File: src/rtl/systolic_row_feeder_pkg.sv
// Shared definitions for the systolic row feeder.
// Holds the array geometry, the derived fetch/stream lengths, counter widths
// and the FSM state encoding used by the feeder and its skew sub-module.
package systolic_row_feeder_pkg;

  localparam int DIM          = 2;
  localparam int FETCH_WORDS  = DIM * DIM;
  localparam int STREAM_BEATS = 2 * DIM - 1;

  localparam int CNT_W  = $clog2(FETCH_WORDS);
  localparam int BEAT_W = $clog2(STREAM_BEATS);

  localparam int STATE_W = 3;

  localparam logic [STATE_W-1:0] ST_IDLE   = 3'd0;
  localparam logic [STATE_W-1:0] ST_FETCH  = 3'd1;
  localparam logic [STATE_W-1:0] ST_WAIT   = 3'd2;
  localparam logic [STATE_W-1:0] ST_STREAM = 3'd3;
  localparam logic [STATE_W-1:0] ST_DONE   = 3'd4;

endpackage

File: src/rtl/systolic_row_feeder_skew_beat_mux.sv
// skew_beat_mux: combinational map from a stream beat index and the four
// operand registers (row-major A00, A01, A10, A11) to the two left-edge lanes.
// Lane r at beat b carries A[r][b-r] when 0 <= b-r < DIM; otherwise the lane is
// invalid and its data is forced to zero.
//   beat_i        beat index being presented (0..STREAM_BEATS-1)
//   op_i          operand registers, index = 2*row + col
//   row0_data_o   lane 0 data      row0_valid_o  lane 0 valid
//   row1_data_o   lane 1 data      row1_valid_o  lane 1 valid
module skew_beat_mux
  import systolic_row_feeder_pkg::*;
#(
  parameter int DATA_W = 16
) (
  input  logic [BEAT_W-1:0]                   beat_i,
  input  logic [FETCH_WORDS-1:0][DATA_W-1:0]  op_i,
  output logic [DATA_W-1:0]                   row0_data_o,
  output logic                                row0_valid_o,
  output logic [DATA_W-1:0]                   row1_data_o,
  output logic                                row1_valid_o
);

  always_comb begin
    row0_data_o  = '0;
    row0_valid_o = 1'b0;
    row1_data_o  = '0;
    row1_valid_o = 1'b0;
    case (beat_i)
      BEAT_W'(0): begin
        row0_data_o  = op_i[0];
        row0_valid_o = 1'b1;
      end
      BEAT_W'(1): begin
        row0_data_o  = op_i[1];
        row0_valid_o = 1'b1;
        row1_data_o  = op_i[2];
        row1_valid_o = 1'b1;
      end
      BEAT_W'(2): begin
        row1_data_o  = op_i[3];
        row1_valid_o = 1'b1;
      end
      default: ;
    endcase
  end

endmodule

File: src/rtl/systolic_row_feeder.sv
// systolic_row_feeder: fetches a 2x2 operand matrix from the operand RAM and
// streams it, diagonally skewed, into rows 0/1 of the systolic array.
// Ports:
//   clk, rst                 clock, synchronous active-high reset
//   start, base              one-cycle request (IDLE only) and A[0][0] address
//   ram_en, ram_we, ram_addr RAM read port (ram_we tied low)
//   ram_do                   RAM read data, one cycle after ram_en
//   row0_*/row1_*            skewed lanes to the PE grid
//   out_ready                array accepts the current beat
//   busy, done               activity flag and end-of-operation pulse
//   state_dbg                current FSM state
//
// Handshake: during STREAM a beat is presented (at least one lane valid) and is
// consumed on a rising edge where out_ready=1; while out_ready=0 every lane
// output holds its value. out_ready only steers next-state logic, so there is
// no combinational path from it to any output, and it is ignored outside
// STREAM.
module systolic_row_feeder
  import systolic_row_feeder_pkg::*;
#(
  parameter int DATA_W = 16,
  parameter int ADDR_W = 4
) (
  input  logic                clk,
  input  logic                rst,
  input  logic                start,
  input  logic [ADDR_W-1:0]   base,
  output logic                ram_en,
  output logic                ram_we,
  output logic [ADDR_W-1:0]   ram_addr,
  input  logic [DATA_W-1:0]   ram_do,
  output logic [DATA_W-1:0]   row0_data,
  output logic                row0_valid,
  output logic [DATA_W-1:0]   row1_data,
  output logic                row1_valid,
  input  logic                out_ready,
  output logic                busy,
  output logic                done,
  output logic [STATE_W-1:0]  state_dbg
);

  logic [STATE_W-1:0]                state_q, state_d;
  logic [CNT_W-1:0]                  cnt_q, cnt_d;
  logic [BEAT_W-1:0]                 beat_q, beat_d;
  logic [ADDR_W-1:0]                 base_q, base_d;
  logic [FETCH_WORDS-1:0][DATA_W-1:0] op_q, op_d;
  logic                              ram_en_q, ram_en_d;
  logic [ADDR_W-1:0]                 ram_addr_q, ram_addr_d;
  logic                              busy_q, busy_d;
  logic                              done_q, done_d;
  logic [DATA_W-1:0]                 row0_data_q, row0_data_d;
  logic [DATA_W-1:0]                 row1_data_q, row1_data_d;
  logic                              row0_valid_q, row0_valid_d;
  logic                              row1_valid_q, row1_valid_d;

  // Beat that will be loaded into the lane registers on the next load: beat 0
  // when leaving WAIT, otherwise the successor of the beat on display.
  logic [BEAT_W-1:0] mux_beat;
  logic [DATA_W-1:0] mux_row0_data, mux_row1_data;
  logic              mux_row0_valid, mux_row1_valid;
  logic              load_beat;

  assign mux_beat = (state_q == ST_WAIT) ? '0 : beat_q + BEAT_W'(1);

  skew_beat_mux #(.DATA_W(DATA_W)) u_skew (
    .beat_i       (mux_beat),
    .op_i         (op_q),
    .row0_data_o  (mux_row0_data),
    .row0_valid_o (mux_row0_valid),
    .row1_data_o  (mux_row1_data),
    .row1_valid_o (mux_row1_valid)
  );

  always_comb begin
    state_d      = state_q;
    cnt_d        = cnt_q;
    beat_d       = beat_q;
    base_d       = base_q;
    op_d         = op_q;
    ram_en_d     = ram_en_q;
    ram_addr_d   = ram_addr_q;
    busy_d       = busy_q;
    done_d       = 1'b0;
    row0_data_d  = row0_data_q;
    row1_data_d  = row1_data_q;
    row0_valid_d = row0_valid_q;
    row1_valid_d = row1_valid_q;
    load_beat    = 1'b0;

    case (state_q)
      ST_IDLE: begin
        if (start) begin
          state_d    = ST_FETCH;
          base_d     = base;
          cnt_d      = '0;
          ram_en_d   = 1'b1;
          ram_addr_d = base;
          busy_d     = 1'b1;
        end
      end
      ST_FETCH: begin
        // The word requested in the previous FETCH cycle is on ram_do now.
        if (cnt_q != '0) op_d[cnt_q - CNT_W'(1)] = ram_do;
        if (cnt_q == CNT_W'(FETCH_WORDS - 1)) begin
          state_d    = ST_WAIT;
          ram_en_d   = 1'b0;
          ram_addr_d = '0;
        end else begin
          cnt_d      = cnt_q + CNT_W'(1);
          // Address arithmetic wraps modulo 2^ADDR_W by truncation.
          ram_addr_d = base_q + ADDR_W'(cnt_d);
        end
      end
      ST_WAIT: begin
        op_d[FETCH_WORDS-1] = ram_do;
        state_d             = ST_STREAM;
        beat_d              = '0;
        load_beat           = 1'b1;
      end
      ST_STREAM: begin
        if (out_ready) begin
          if (beat_q == BEAT_W'(STREAM_BEATS - 1)) begin
            state_d      = ST_DONE;
            done_d       = 1'b1;
            busy_d       = 1'b0;
            row0_data_d  = '0;
            row1_data_d  = '0;
            row0_valid_d = 1'b0;
            row1_valid_d = 1'b0;
          end else begin
            beat_d    = beat_q + BEAT_W'(1);
            load_beat = 1'b1;
          end
        end
      end
      ST_DONE: begin
        state_d = ST_IDLE;
      end
      default: begin
        state_d = ST_IDLE;
      end
    endcase

    if (load_beat) begin
      row0_data_d  = mux_row0_data;
      row1_data_d  = mux_row1_data;
      row0_valid_d = mux_row0_valid;
      row1_valid_d = mux_row1_valid;
    end
  end

  always_ff @(posedge clk) begin
    if (rst) begin
      state_q      <= ST_IDLE;
      cnt_q        <= '0;
      beat_q       <= '0;
      base_q       <= '0;
      op_q         <= '0;
      ram_en_q     <= 1'b0;
      ram_addr_q   <= '0;
      busy_q       <= 1'b0;
      done_q       <= 1'b0;
      row0_data_q  <= '0;
      row1_data_q  <= '0;
      row0_valid_q <= 1'b0;
      row1_valid_q <= 1'b0;
    end else begin
      state_q      <= state_d;
      cnt_q        <= cnt_d;
      beat_q       <= beat_d;
      base_q       <= base_d;
      op_q         <= op_d;
      ram_en_q     <= ram_en_d;
      ram_addr_q   <= ram_addr_d;
      busy_q       <= busy_d;
      done_q       <= done_d;
      row0_data_q  <= row0_data_d;
      row1_data_q  <= row1_data_d;
      row0_valid_q <= row0_valid_d;
      row1_valid_q <= row1_valid_d;
    end
  end

  assign ram_en     = ram_en_q;
  assign ram_we     = 1'b0;
  assign ram_addr   = ram_addr_q;
  assign row0_data  = row0_data_q;
  assign row1_data  = row1_data_q;
  assign row0_valid = row0_valid_q;
  assign row1_valid = row1_valid_q;
  assign busy       = busy_q;
  assign done       = done_q;
  assign state_dbg  = state_q;

endmodule

File: config.mk
export PLATFORM = ihp-sg13g2
export DESIGN_NAME = systolic_row_feeder
export DESIGN_NICKNAME = d
export VERILOG_FILES = /design/src/rtl/systolic_row_feeder_pkg.sv /design/src/rtl/systolic_row_feeder_skew_beat_mux.sv /design/src/rtl/systolic_row_feeder.sv
export SDC_FILE = /design/constraint.sdc
export NUM_CORES = 1
export LEC_CHECK = 0
export ABC_CLOCK_PERIOD_IN_PS = 1100
export BUFFER_PORTS_ARGS = -buffer_cell sg13g2_buf_1
export CORE_AREA = 18 18 223 186
export DETAILED_ROUTE_END_ITERATION = 12
export DIE_AREA = 0 0 241 204
export PLACE_DENSITY = 0.47
export SLEW_MARGIN = 5
export SYNTH_ARGS = -nofsm -noshare
export SYNTH_HDL_FRONTEND = slang
export SYNTH_SLANG_ARGS = --single-unit
File: constraint.sdc
create_clock -name clk -period 1.1 [get_ports clk]
set_clock_uncertainty 0.2 [all_clocks]
set_input_delay 0.11 -clock clk [delete_from_list [all_inputs] [get_ports clk]]
set_output_delay 0.11 -clock clk [all_outputs]
set_load 0.1 [all_outputs]
## Yosys cells after proc, flatten, opt, wreduce, memory -nomap -nowiden

Cells that the tools add are included.

| cells by class | value |
|---|---|
| reduce and logical (&&, ||, !) cells | 24 |
| equality and inequality tests | 14 |
| $add $sub $neg | 4 |
| bitwise logic cells | 2 |
| multiplexer cells | 42 |
| magnitude comparators | 2 |

Operators by type and width:

| cell | count |
|---|---|
| 16-bit two-way mux | 6 |
| 16-bit one-hot mux with 2 select lines | 3 |
| 64-bit bitwise mux | 1 |
| 64-bit two-way mux | 1 |
| 16-bit demux with 2-bit select | 1 |
| 2-bit nonzero test | 8 |
| 2-bit inequality test, second input constant | 7 |
| 1-bit two-way mux | 12 |
| 3-bit two-way mux | 4 |
| 3-bit one-hot mux with 4 select lines | 1 |
| 3-bit AND reduction | 4 |
| 2-bit two-way mux | 5 |
| 4-bit two-way mux | 2 |
| 2-bit one-hot mux with 2 select lines | 2 |
| 4-bit one-hot mux with 2 select lines | 1 |
| 2-bit AND reduction | 4 |
| 4-bit AND reduction | 2 |
| 2-bit == test, second input constant | 3 |
| 3-bit by 2-bit == test with 1-bit output, second input constant | 2 |
| 1-bit one-hot mux with 2 select lines | 3 |
| 2-bit by 1-bit adder with 2-bit output, second input constant | 2 |
| 4-bit by 2-bit adder with 4-bit output | 1 |
| 2-bit OR reduction | 2 |
| 3-bit by 1-bit == test with 1-bit output, second input constant | 1 |
| other kinds (9) | 10 |

| word-level totals | value |
|---|---|
| register bits | 116 |

## Longest topological paths before layout

Gate-level depths: netlist of run 1.

| depth | value |
|---|---|
| word-level depth | 8 |
| gate-level depth with buffers | 9 |
| depth with buffers taken out | 5 |

## Hierarchy

From an unflattened synthesis of run 1, not the netlist that was laid out.

| unflattened totals | value |
|---|---|
| cells, all modules | 631 |
| area, all modules | 10516.7 µm² |

By module, submodules not included:

| module | sequential area each (µm²) | cells an instance | times used | area each (µm²) |
|---|---|---|---|---|
| systolic_row_feeder | 5682.7 | 521 | 1 | 9511.5 |
| skew_beat_mux | 0.0 | 110 | 1 | 1005.2 |

## Least setup slack after synthesis of run 1

OpenSTA, ideal clock, no wires.

| path | value |
|---|---|
| path kind | reg-to-reg |
| start point | register state_q[0] (netlist: state_dbg[0]) |
| end point | register row0_data_q[10] (netlist: row0_data[10]) |
| data required time | 0.773 ns |
| stages on the path, launching flop included | 10 |
| library setup time | 0.127 ns |
| clock period less this slack | 1.639 ns |
| path slack | -0.539 ns |
| arrival | 1.312 ns |
| path through | dfrbpq_1 -> buf_8 -> inv_2 -> o21ai_1 -> buf_4 -> and2_1 -> buf_4 -> buf_4 -> nand2_1 -> o21ai_1 |

| on the way | value |
|---|---|
| cells in the longest elaborated chain, start to end | 5 |
| elaborated cells on any way between the ends | 12 |
| those cells by class | 3 x eq/ne; 4 x mux; 5 x reduce/logical |

RTL lines:

| what | line | text |
|---|---|---|
| from (decl) | systolic_row_feeder.sv:42 | `logic [STATE_W-1:0] state_q, state_d;` |
| from (signal assigned) | systolic_row_feeder.sv:168 | `state_q <= state_d;` |
| 3-bit by 2-bit == test with 1-bit output | systolic_row_feeder.sv:63, systolic_row_feeder.sv:90 |  |
| 2-bit two-way mux | systolic_row_feeder.sv:63 | `assign mux_beat = (state_q == ST_WAIT) ? '0 : beat_q + BEAT_W'(1);` |
| 2-bit by 1-bit == test with 1-bit output / 2-bit logical NOT (equally long branches) | systolic_row_feeder_skew_beat_mux.sv:27 | `case (beat_i)` |
| 16-bit one-hot mux with 2 select lines | systolic_row_feeder_skew_beat_mux.sv:27 |  |
| 16-bit two-way mux | systolic_row_feeder.sv:144 | `if (load_beat) begin` |
| to (signal assigned) | systolic_row_feeder.sv:177 | `row0_data_q <= row0_data_d;` |
| to (decl) | systolic_row_feeder.sv:51 | `logic [DATA_W-1:0] row0_data_q, row0_data_d;` |

Several ways; a longest one is shown, not always the timed one.
A chain may end at the register's enable or synchronous reset.

## Final worst setup path of run 1

| path | value |
|---|---|
| start point | register state_q[2] (netlist: state_dbg[2]) |
| end point | register row0_data_q[3] (netlist: row0_data[3]) |

The elaborated chain is that of the path after synthesis.

==> qor.tcl, run 1 <==
set qor(part_of_the_yosys_area_used_for_sequential_elements_pct) 57.0
set qor(die_h_um) 204
set qor(grt_first_pass_wirelength_mm) 35.8
set qor(well_tap_count) 0
set qor(failed_checks) {hold timing, fanout limit, setup timing}
set qor(synthDominantAreaCellType) {dfrbpq_1}
set qor(synth-compound-area-share_pct) 14.4
set qor(initial_antenna_violation_count) 0
set qor(cp.arrival_ns) 1.37
set qor(worst_setup_path_start_kind) {flip-flop}
set qor(via_count_of_the_first_global_routing_pass) 5284
set qor(cts.clk_slew.worst_paths_ns) 0.03
set qor(postSynthCellCount) 582
set qor(drv_fanout) 1
set qor(place_area_um2) 12100
set qor(wl_mm) 23.9
set qor(placement.setup.worst_slack_ns) -0.170
set qor(post_synth.cell_area_avg_um2) 17.1
set qor(detail_route.wl_per_cell_um) 25.4
set qor(ctsHtreeMaxLevel) 5
set qor(p_leak_nw) 1250
set qor(main_combinational_cell_family_by_area_after_synthesis) {simple AND/OR/NAND/NOR gates}
set qor(timing_max_transition_violations_final) 0
set qor(post-synth-top-area-fraction_pct) 57.0
set qor(detail-route-antenna-nets) 0
set qor(drt-pass1-iter-count) 4
set qor(critical_path_peak_fanout) 5
set qor(route.vias.total) 4979
set qor(worstMarginPinSlew_ns) 0.234
set qor(hold_fix_buffers_at_cts) 22
set qor(fin_crit_ns) 1.32
set qor(holdCritPathClass) {input port to flip-flop}
set qor(power.density_cell_area_nw_per_um2) 858
set qor(fin_ws_ns) -0.223
set qor(synth_area_leaders) {dfrbpq_1 57%, nand2_1 12%, a21oi_1 7.5%}
set qor(dominantRegCellSynth) {dfrbpq_1}
set qor(die-area_um2) 49200
set qor(detailed_place_hpwl_mm) 17.3
set qor(timing.critical_path.required_ns) 1.15
set qor(synth.yosys.warnings) 1
set qor(synth_seq_cells) 116
set qor(run_status) {finished, violations left}
set qor(tritoncts) {built}
set qor(grt.overflow.total) 0
set qor(timing.slew.headroom_pct) 90.7
set qor(wl_metal2_mm) 12.7
set qor(layoutNonFillerInstCount) 942
set qor(unrepaired_setup_endpoints_after_global_routing) {true}
set qor(hold_viol) 2
set qor(worst_vdd_drop_uv) 17800
set qor(cts_buffer_depth) 3
set qor(synth-simple-area-share_pct) 18.4
set qor(detail_route.vias_per_cell) 5.29
set qor(antenna_cells) 0
set qor(core.rowCount) 44
set qor(metal3_wirelength_mm) 11.0
set qor(gr-usage-all-layers_pct) 6.42
set qor(clock_tree_sinks) 116
set qor(syn_area_um2) 9980
set qor(maximum_number_of_pins_on_one_net_before_global_route_repair) 17
set qor(setup_viol) 117
set qor(worst_skew_pair.late_latency_ns) 0.38
set qor(worst-setup-path-type) {flip-flop to flip-flop}
set qor(cts_buffers) 49
set qor(post-place-cells) 812
set qor(achievable-frequency_ghz) 0.756
set qor(area_delta_synth_final_pct) 64.7
set qor(final_design_area_no_fill_um2) 16400
set qor(metal4_length_um) 294
set qor(number_of_buffers_added_on_ports) 67
set qor(starting_density_of_the_core_pct) 29.3
set qor(finalWeightedCongestion) 0.483
set qor(drt_first_iter_violations) 214
set qor(die_x_um) 241
set qor(number_of_top_level_pins) 69
set qor(worstSetupEndpointType) {flip-flop}
set qor(timing.hold.ws_ns) -0.0189
set qor(core_area_um2) 34000
set qor(synthDistinctLibCells) 33
set qor(post-route-period-util_pct) 120
set qor(final_core_utilization_pct) 48.3
set qor(final_net_count) 955
set qor(max-cap-violations) 0
set qor(drc) 0
set qor(cts_root_buf) {buf_8}
set qor(power_mw) 14.1
set qor(synthMuxAreaShare_pct) 3.46
set qor(synthXorXnorAreaFrac_pct) 0.291
set qor(fraction_of_final_layout_cells_with_drive_strength_greater_than_1_pct) 40.6
==> state kept, by name (all words and copies together), names as in the netlist, 2 cells and up <==
register and cells:
state_dbg 3, row1_data 16, cnt_q 2, op_q 64
beat_q 2, base_q 4, ram_addr 4, row0_data 16
==> path summary, 6_finish.rpt <==
| path | depth (start not counted) | startpoint | slack, ns | endpoint |
|---|---|---|---|---|
| worst min-delay path | 5 | out_ready | -0.02 | state_dbg[2] |
| worst max-delay path | 8 | state_dbg[2] | -0.22 | row0_data[3] |
| worst max register to register | 8 | state_dbg[2] | -0.22 | row0_data[3] |
| worst min register to register | 2 | row0_data[15] | 0.08 | row0_data[15] |
==> stage by stage <==
stage | hold WS [ns] | setup TNS [ns]
global route | -0.00983 | -14.48
global placement | 0.0722 | -10.07
finish | -0.0189 | -13.09
CTS | -0.0989 | -6.65
floorplan | 0.00887 | -21.03
detailed placement | 0.0766 | -12.21
==> placed cells by master (no fill, tap or decap), types with 2 or more instances in the layout <==
cell type and instances:
inv_1 16, nand3_1 6, a22oi_1 35, buf_8 99, nor2b_1 6, tiehi 116
nand4_1 4, mux2_1 19, nand2_2 101, nand2_1 59, buf_4 24, dfrbpq_1 91
buf_2 23, buf_16 34, dlygate4sd3_1 22, nor2b_2 3, and3_2 2, nor3_2 5
nand2b_1 2, buf_1 84, dfrbpq_2 25, a21oi_1 33, nor2_1 24, a21oi_2 49
nand2b_2 2, nor3_1 3, nor2_2 10, o21ai_1 30
==> report_power, final <==
group	switching, mW	internal [mW]	total (mW)
logic	0.999	0.990	1.99
clock network	1.73	4.35	6.08
registers	0.0858	5.95	6.04
==> logic make-up after synthesis <==
family,after synthesis
other,2
flip-flops,116
AND/OR/NAND/NOR,234
AO/OA/AOI/OAI,150
XOR/XNOR,2
buffers and inverters,59
multiplexers,19
==> layer usage <==
layer	vias up	global-route usage [%]	share of wire [%]
Metal3	72	11.1	46
Metal4	8	0.143	1.2
Metal5	-	0	0.050
Metal2	2239	14.8	53
Metal1	2660	-	-
==> worst max-delay path, stage by stage, from the launching register on <==
cell and delay [ns]:
dfrbpq_2 0.19, buf_1 0.08, nand2b_2 0.13, nor2_2 0.13, a21o_2 0.13, buf_8 0.09, buf_16 0.07, a22oi_1 0.08
o21ai_1 0.10
==> repair_timing <==
action                     4_1_cts  5_1_grt
hold endpoints to repair        86        2
setup endpoints to repair      131      143
resized for setup              155      144
setup buffers                   20       30
pin swaps                       59       60
==> final cells by class <==
class	count	area [µm²]
fillers	1971	17600
repair buffers	236	3890
multi-input cells	405	4350
clock inverters	12	65.3
inverters	6	39.9
flip-flops and latches	116	5730
clock buffers	50	1510
tie cells	117	849
==> synthesized netlist by cell type (4+ instances only) <==
cell type	n
buf_4	5
nor3_1	7
o21ai_1	30
a21oi_1	82
buf_8	9
inv_1	5
buf_2	17
dfrbpq_1	116
nor2b_1	8
nand3_1	6
buf_1	22
nand4_1	4
nand2_1	160
a22oi_1	35
nor2_1	31
mux2_1	19
Power figures use the tool's default switching activity.
==> run 2: changes to the inputs <==
--- a/config.mk
+++ b/config.mk
@@ -7,11 +7,12 @@
 export LEC_CHECK = 0
 export ABC_CLOCK_PERIOD_IN_PS = 1100
 export BUFFER_PORTS_ARGS = -buffer_cell sg13g2_buf_1
-export CORE_AREA = 18 18 223 186
+export CORE_AREA = 18 18 174 146
 export DETAILED_ROUTE_END_ITERATION = 12
-export DIE_AREA = 0 0 241 204
-export PLACE_DENSITY = 0.47
+export DIE_AREA = 0 0 192 164
+export PLACE_DENSITY = 0.84
 export SLEW_MARGIN = 5
 export SYNTH_ARGS = -nofsm -noshare
 export SYNTH_HDL_FRONTEND = slang
 export SYNTH_SLANG_ARGS = --single-unit
+export TNS_END_PERCENT = 20
==> run 2 against run 1 <==
Compared with the run above:
- the run ends with fanout limit, setup timing unresolved
- clock power rose by 1%
- maximum frequency rose by 0.76%
- cell count fell by 0.53%
- via count rose by 17%
==> qor.tcl, run 2 (same netlist as run 1, synthesis figures left out) <==
set qor(antenna_cells) 0 ;# unchanged
set qor(final_net_count) 951 ;# was 955
set qor(place_area_um2) 11900 ;# was 12,100 µm²
set qor(maximum_number_of_pins_on_one_net_before_global_route_repair) 17 ;# unchanged
set qor(drt-pass1-iter-count) 5 ;# was 4
set qor(max-cap-violations) 0 ;# unchanged
set qor(fin_crit_ns) 1.31 ;# was 1.32 ns
set qor(wl_mm) 29.3 ;# was 23.9 mm
set qor(worst-setup-path-type) {flip-flop to flip-flop} ;# unchanged
set qor(detailed_place_hpwl_mm) 15.9 ;# was 17.3 mm
set qor(post-route-period-util_pct) 119 ;# was 120%
set qor(drv_fanout) 1 ;# unchanged
set qor(starting_density_of_the_core_pct) 51.4 ;# was 29.3%
set qor(timing.critical_path.required_ns) 1.12 ;# was 1.15 ns
set qor(well_tap_count) 0 ;# unchanged
set qor(worstSetupEndpointType) {flip-flop} ;# unchanged
set qor(largest_register_ffs) 64 ;# unchanged
set qor(die_h_um) 164 ;# was 204 µm
set qor(post-place-cells) 823 ;# was 812
set qor(drt_first_iter_violations) 524 ;# was 214
set qor(cts_root_buf) {buf_8} ;# unchanged
set qor(num-fill-cells) 643 ;# was 1,971
set qor(detail_route.vias_per_cell) 6.20 ;# was 5.29
set qor(critical_path_peak_fanout) 6 ;# was 5
set qor(gr-max-usage-layer) {Metal2} ;# unchanged
set qor(final_cell_mix) {116 x tiehi, 112 x dfrbpq_1, 82 x nand2_1, 82 x buf_1, 79 x buf_8} ;# was 116 x tiehi, 101 x nand2_2, 99 x buf_8, 91 x dfrbpq_1, 84 x buf_1
set qor(initial_antenna_violation_count) 0 ;# unchanged
set qor(fraction_of_final_layout_cells_with_drive_strength_greater_than_1_pct) 33.8 ;# was 40.6%
set qor(final_design_area_no_fill_um2) 15600 ;# was 16,400 µm²
set qor(fin_ws_ns) -0.213 ;# was -0.223 ns
set qor(worst_vdd_drop_uv) 33700 ;# was 17,800 µV
set qor(grt.metal4_usage_pct) 0.403 ;# was 0.143%
set qor(timing.slew.headroom_pct) 89.8 ;# was 90.7%
set qor(number_of_top_level_pins) 69 ;# unchanged
set qor(hold_viol) 0 ;# was 2
set qor(finalWeightedCongestion) 0.501 ;# was 0.483
set qor(grt.overflow.total) 0 ;# unchanged
set qor(worst_skew_pair.late_latency_ns) 0.38 ;# about the same
set qor(via_count_of_the_first_global_routing_pass) 5444 ;# was 5,284
set qor(detail_route.wl_per_cell_um) 31.2 ;# was 25.4 µm
set qor(core_area_um2) 19400 ;# was 34,000 µm²
set qor(layout_commonest_cell) {tiehi} ;# unchanged
set qor(cts.clk_slew.worst_paths_ns) 0.03 ;# about the same
set qor(cp.arrival_ns) 1.33 ;# was 1.37 ns
set qor(setup_viol) 119 ;# was 117
set qor(cts_buffer_depth) 3 ;# unchanged
set qor(unrepaired_setup_endpoints_after_global_routing) {true} ;# unchanged
set qor(worst_setup_path_start_kind) {flip-flop} ;# unchanged
set qor(core.rowCount) 33 ;# was 44
set qor(tritoncts) {built} ;# unchanged
set qor(detail-route-antenna-nets) 0 ;# unchanged
set qor(worstMarginPinSlew_ns) 0.255 ;# was 0.234 ns
set qor(holdCritPathClass) {input port to flip-flop} ;# unchanged
set qor(die-area_um2) 31500 ;# was 49,200 µm²
set qor(ctsHtreeMaxLevel) 5 ;# unchanged
set qor(area_delta_synth_final_pct) 56.2 ;# was 64.7%
set qor(cts_buffers) 49 ;# unchanged
set qor(power.density_cell_area_nw_per_um2) 901 ;# was 858 nW/µm²
set qor(layoutNonFillerInstCount) 937 ;# was 942
set qor(number_of_buffers_added_on_ports) 67 ;# unchanged
set qor(gr-usage-all-layers_pct) 11.1 ;# was 6.42%
set qor(max_flop_register) {op_q} ;# unchanged
set qor(clock_tree_sinks) 116 ;# unchanged
set qor(metal2_usage_pct) 29.7 ;# was 14.8%
set qor(die_x_um) 192 ;# was 241 µm
set qor(timing_max_transition_violations_final) 0 ;# unchanged
set qor(grt_use_metal3_pct) 15.8 ;# was 11.1%
set qor(p_leak_nw) 409 ;# was 1250 nW
set qor(drc) 0 ;# unchanged
set qor(final.setup.tns_ns) -15.67 ;# was -13.09 ns
set qor(grt_first_pass_wirelength_mm) 39.1 ;# was 35.8 mm
set qor(failed_checks) {fanout limit, setup timing} ;# was hold timing, fanout limit, setup timing
set qor(achievable-frequency_ghz) 0.762 ;# was 0.756 GHz
set qor(run_status) {finished, violations left} ;# unchanged
set qor(route.vias.total) 5809 ;# was 4,979
==> run 2: area by class of cell <==
type | instances | area (µm²) | area share [%]
sequential | 116 | 5690 | 36.5
multi-input combinational | 405 | 4200 | 27.0
timing repair buffer | 232 | 3240 | 20.8
clock buffer | 49 | 1500 | 9.65
tie | 117 | 849 | 5.45
clock inverter | 12 | 65.3 | 0.419
inverter | 6 | 38.1 | 0.244
==> run 2: final timing paths <==
kind	startpoint	end	slack, ns	cells past startpoint
max	state_dbg[1]	op_q[22]	-0.21	6
min	out_ready	row0_data[5]	0.08	6
max reg2reg	state_dbg[1]	op_q[22]	-0.21	6
min reg2reg	row0_data[0]	row0_data[0]	0.09	2
==> run 2: report_power, final <==
group	switching, mW	internal, mW	total, mW
registers	0.105	5.95	6.05
logic	1.03	0.792	1.82
clock network	1.83	4.34	6.17
==> run 2: timing repair <==
action	CTS	global route
setup endpoints to repair	141	145
setup buffers	12	15
hold endpoints to repair	87	0
hold buffers	27	0
gates resized for setup	141	116
pin swaps	44	44
==> run 2: per-layer routing <==
layer   share of wire, %  wire length (µm)  vias up
Metal3                38             11200      415
Metal5             0.027                 8        -
Metal4               9.8              2860        4
Metal1                 -                 -     2654
Metal2                52             15200     2736
==> run 2: stage by stage <==
stage	util, %	worst slack (ns)	power (mW)	hold slack [ns]
after CTS	76.2	-0.103	13.7	-0.00418
after global routing	80.3	-0.309	14.4	0.0552
after detailed placement	61.6	-0.186	7.29	0.0784
final	80.3	-0.213	14.0	0.0763
after global placement	61.5	-0.115	7.25	0.0746
after floorplan	-	-0.324	6.91	0.0158
==> run 2: worst max-delay path: stages, from the launching register on <==
cell and delay, ns:
dfrbpq_2 0.21, nor2_2 0.14, buf_1 0.12, and3_2 0.18
buf_2 0.11, nand2_1 0.08, a21oi_1 0.12
==> run 3: changes to the inputs <==
==> constraint.sdc (replaced) <==
create_clock -name clk -period 1.1 [get_ports clk]
set_clock_uncertainty 0.2 [all_clocks]
set_input_delay 0.22 -clock clk [delete_from_list [all_inputs] [get_ports clk]]
set_output_delay 0.22 -clock clk [all_outputs]
set_load 0.1 [all_outputs]
==> run 3 against run 2 <==
Compared with the run above:
- the run still ends with fanout limit, setup timing unresolved
- via count increased by 1.8%
- critical endpoint is now op_q[40]
- largest power group unchanged
- sequential cell count did not move
- count of clock-buffer cells in the layout stayed put
- critical path type unchanged
- sequential power about the same
- largest cell class unchanged
- highest routed layer unchanged
==> qor.tcl, run 3 (same netlist as run 1, synthesis figures left out) <==
set qor(run_status) {finished, violations left} ;# unchanged
set qor(failed_checks) {fanout limit, setup timing} ;# unchanged
set qor(layoutNonFillerInstCount) 923 ;# was 937
set qor(antenna_cells) 0 ;# unchanged
set qor(layout_commonest_cell) {tiehi} ;# unchanged
set qor(maximum_number_of_pins_on_one_net_before_global_route_repair) 17 ;# unchanged
set qor(worst-setup-path-type) {flip-flop to flip-flop} ;# unchanged
set qor(achievable-frequency_ghz) 0.755 ;# was 0.762 GHz
set qor(max_flop_register) {op_q} ;# unchanged
set qor(core_area_um2) 19400 ;# unchanged
set qor(cts_root_buf) {buf_8} ;# unchanged
set qor(number_of_top_level_pins) 69 ;# unchanged
set qor(wl_mm) 29.8 ;# was 29.3 mm
set qor(p_seq_share_pct) 43.3 ;# was 43.1%
set qor(worst_setup_path_start_kind) {flip-flop} ;# unchanged
set qor(tritoncts) {built} ;# unchanged
set qor(holdCritPathClass) {input port to flip-flop} ;# unchanged
set qor(power_frac_clock_pct) 43.8 ;# was 43.9%
set qor(worst_vdd_drop_uv) 10000 ;# was 33,700 µV
set qor(reg2reg_setup_slack_ns) -0.22 ;# was -0.21 ns
set qor(die_h_um) 164 ;# unchanged
set qor(final_cell_mix) {116 x tiehi, 104 x nand2_1, 93 x buf_8, 75 x buf_1, 71 x dfrbpq_1} ;# was 116 x tiehi, 112 x dfrbpq_1, 82 x nand2_1, 82 x buf_1, 79 x buf_8
set qor(p_leak_nw) 413 ;# was 409 nW
set qor(via_count_of_the_first_global_routing_pass) 5604 ;# was 5,444
set qor(post-route-period-util_pct) 120 ;# was 119%
set qor(die-area_um2) 31500 ;# unchanged
set qor(cts_buffers) 49 ;# unchanged
set qor(area_delta_synth_final_pct) 60.6 ;# was 56.2%
set qor(unrepaired_setup_endpoints_after_global_routing) {true} ;# unchanged
set qor(setup_viol) 132 ;# was 119
set qor(worstMarginPinSlew_ns) 0.222 ;# was 0.255 ns
set qor(detail_route.wl_per_cell_um) 32.3 ;# was 31.2 µm
set qor(power_mw) 14.0 ;# about the same
set qor(finalWeightedCongestion) 0.508 ;# was 0.501
set qor(starting_density_of_the_core_pct) 51.4 ;# unchanged
set qor(grt.overflow.total) 0 ;# unchanged
set qor(drc) 0 ;# unchanged
set qor(max_stage_delay_ns) 0.23 ;# was 0.21 ns
set qor(timing.critical_path.required_ns) 1.13 ;# was 1.12 ns
set qor(route.vias.total) 5916 ;# was 5,809
set qor(timing.slew.headroom_pct) 91.1 ;# was 89.8%
set qor(initial_antenna_violation_count) 0 ;# unchanged
set qor(gr-usage-all-layers_pct) 11.8 ;# was 11.1%
set qor(number_of_buffers_added_on_ports) 67 ;# unchanged
set qor(crit_path_cell_trace) {buf_1, buf_1, nand4_1, buf_4, buf_16, nand2_1, a21oi_1} ;# was nor2_2, buf_1, and3_2, buf_2, nand2_1, a21oi_1
set qor(detailed_place_hpwl_mm) 16.1 ;# was 15.9 mm
set qor(cp.arrival_ns) 1.36 ;# was 1.33 ns
set qor(detail-route-antenna-nets) 0 ;# unchanged
set qor(timing_max_transition_violations_final) 0 ;# unchanged
set qor(num-fill-cells) 564 ;# was 643
set qor(ctsHtreeMaxLevel) 5 ;# unchanged
set qor(well_tap_count) 0 ;# unchanged
set qor(cts_buffer_depth) 3 ;# unchanged
set qor(drt-pass1-iter-count) 5 ;# unchanged
set qor(path_buf_inv) 4 ;# was 2
set qor(max-cap-violations) 0 ;# unchanged
set qor(core.rowCount) 33 ;# unchanged
set qor(final_net_count) 937 ;# was 951
set qor(hold_viol) 0 ;# unchanged
set qor(die_x_um) 192 ;# unchanged
set qor(clock_tree_sinks) 116 ;# unchanged
set qor(crit_path_frequent_cell) {buf_1}
set qor(netSwitchingPower_mw) 2.93 ;# was 2.96 mW
set qor(worst_skew_pair.late_latency_ns) 0.37 ;# was 0.38 ns
set qor(power.share.combinational_pct) 12.9 ;# was 13.0%
set qor(fraction_of_final_layout_cells_with_drive_strength_greater_than_1_pct) 36.5 ;# was 33.8%
set qor(largest_register_ffs) 64 ;# unchanged
set qor(worstSetupEndpointType) {flip-flop} ;# unchanged
set qor(drt_first_iter_violations) 629 ;# was 524
set qor(fin_crit_ns) 1.32 ;# was 1.31 ns
set qor(drv_fanout) 1 ;# unchanged
set qor(internal_portion_of_total_power_mw) 11.1 ;# about the same
set qor(cts.clk_slew.worst_paths_ns) 0.03 ;# about the same
set qor(cp_top_family) {buffers and inverters} ;# was simple AND/OR/NAND/NOR gates
set qor(post-place-cells) 818 ;# was 823
set qor(grt_first_pass_wirelength_mm) 41.8 ;# was 39.1 mm
set qor(power.density_cell_area_nw_per_um2) 875 ;# was 901 nW/µm²
set qor(critical_path_peak_fanout) 8 ;# was 6
set qor(detail_route.vias_per_cell) 6.41 ;# was 6.20
set qor(worst_path_max_delay_cell) {dfrbpq_1} ;# was dfrbpq_2
set qor(fin_ws_ns) -0.224 ;# was -0.213 ns
set qor(switching_share_pct) 20.9 ;# was 21.1%
run 3: power by group through the flow:
stage	Clock [mW]	Sequential, mW	Combinational (mW)
floorplan	0	6.24	0.670
global route	6.42	6.08	1.90
global placement	0	6.06	1.19
detailed placement	0	6.07	1.23
CTS	6.07	6.06	1.54
finish	6.15	6.07	1.81
run 3: worst paths after layout:
| path | endpoint | start | depth (start not counted) |
|---|---|---|---|
| worst max-delay path | op_q[40] | cnt_q[0] | 7 |
| worst min-delay path | row0_data[5] | rst | 3 |
| worst max register to register | op_q[40] | cnt_q[0] | 7 |
| worst min register to register | op_q[21] | op_q[21] | 2 |
run 3: metal layers:
| layer | track usage (%) | wire length, µm | vias to the layer above |
|---|---|---|---|
| Metal1 | - | - | 2622 |
| Metal2 | 32.2 | 15400 | 2837 |
| Metal3 | 15.9 | 11000 | 444 |
| Metal4 | 1.51 | 3350 | 13 |
| Metal5 | 0 | 68 | - |
run 3: final cells by class:
| type | count | area (µm²) | share of cell area [%] |
|---|---|---|---|
| Tie cell | 117 | 849 | 5.30 |
| Clock inverter | 12 | 65.3 | 0.408 |
| Clock buffer | 49 | 1500 | 9.39 |
| Timing Repair Buffer | 218 | 3680 | 22.9 |
| Inverter | 6 | 38.1 | 0.238 |
| Sequential cell | 116 | 5760 | 36.0 |
| Multi-Input combinational cell | 405 | 4130 | 25.8 |
run 3: worst reg2reg max path, stage delays in order, from the launching register on:
cell and delay [ns]:
dfrbpq_1 0.23, buf_1 0.13, buf_1 0.11, nand4_1 0.13, buf_4 0.15, buf_16 0.10, nand2_1 0.04, a21oi_1 0.10
run 3: through the flow:
stage                     worst slack, ns  area (µm²)  hold slack, ns  TNS, ns  utilization, %
after global placement             -0.119       12200          0.0770    -7.68            62.7
after detailed placement           -0.190       12200          0.0783   -12.09            62.7
final                              -0.224       16000          0.0433   -15.75            82.6
after global routing               -0.271       16000          0.0460   -22.88            82.6
after CTS                          -0.134       15500          0.0252    -9.33            79.8
after floorplan                    -0.324       10800          0.0773   -23.92               -
run 3: what timing repair did:
item | in CTS | in global routing
setup buffers | 16 | 14
hold endpoints to repair | 71 | 0
resized for setup | 207 | 75
hold buffers | 20 | 0
endpoints found under the setup margin | 156 | 159
pin swaps | 31 | 46
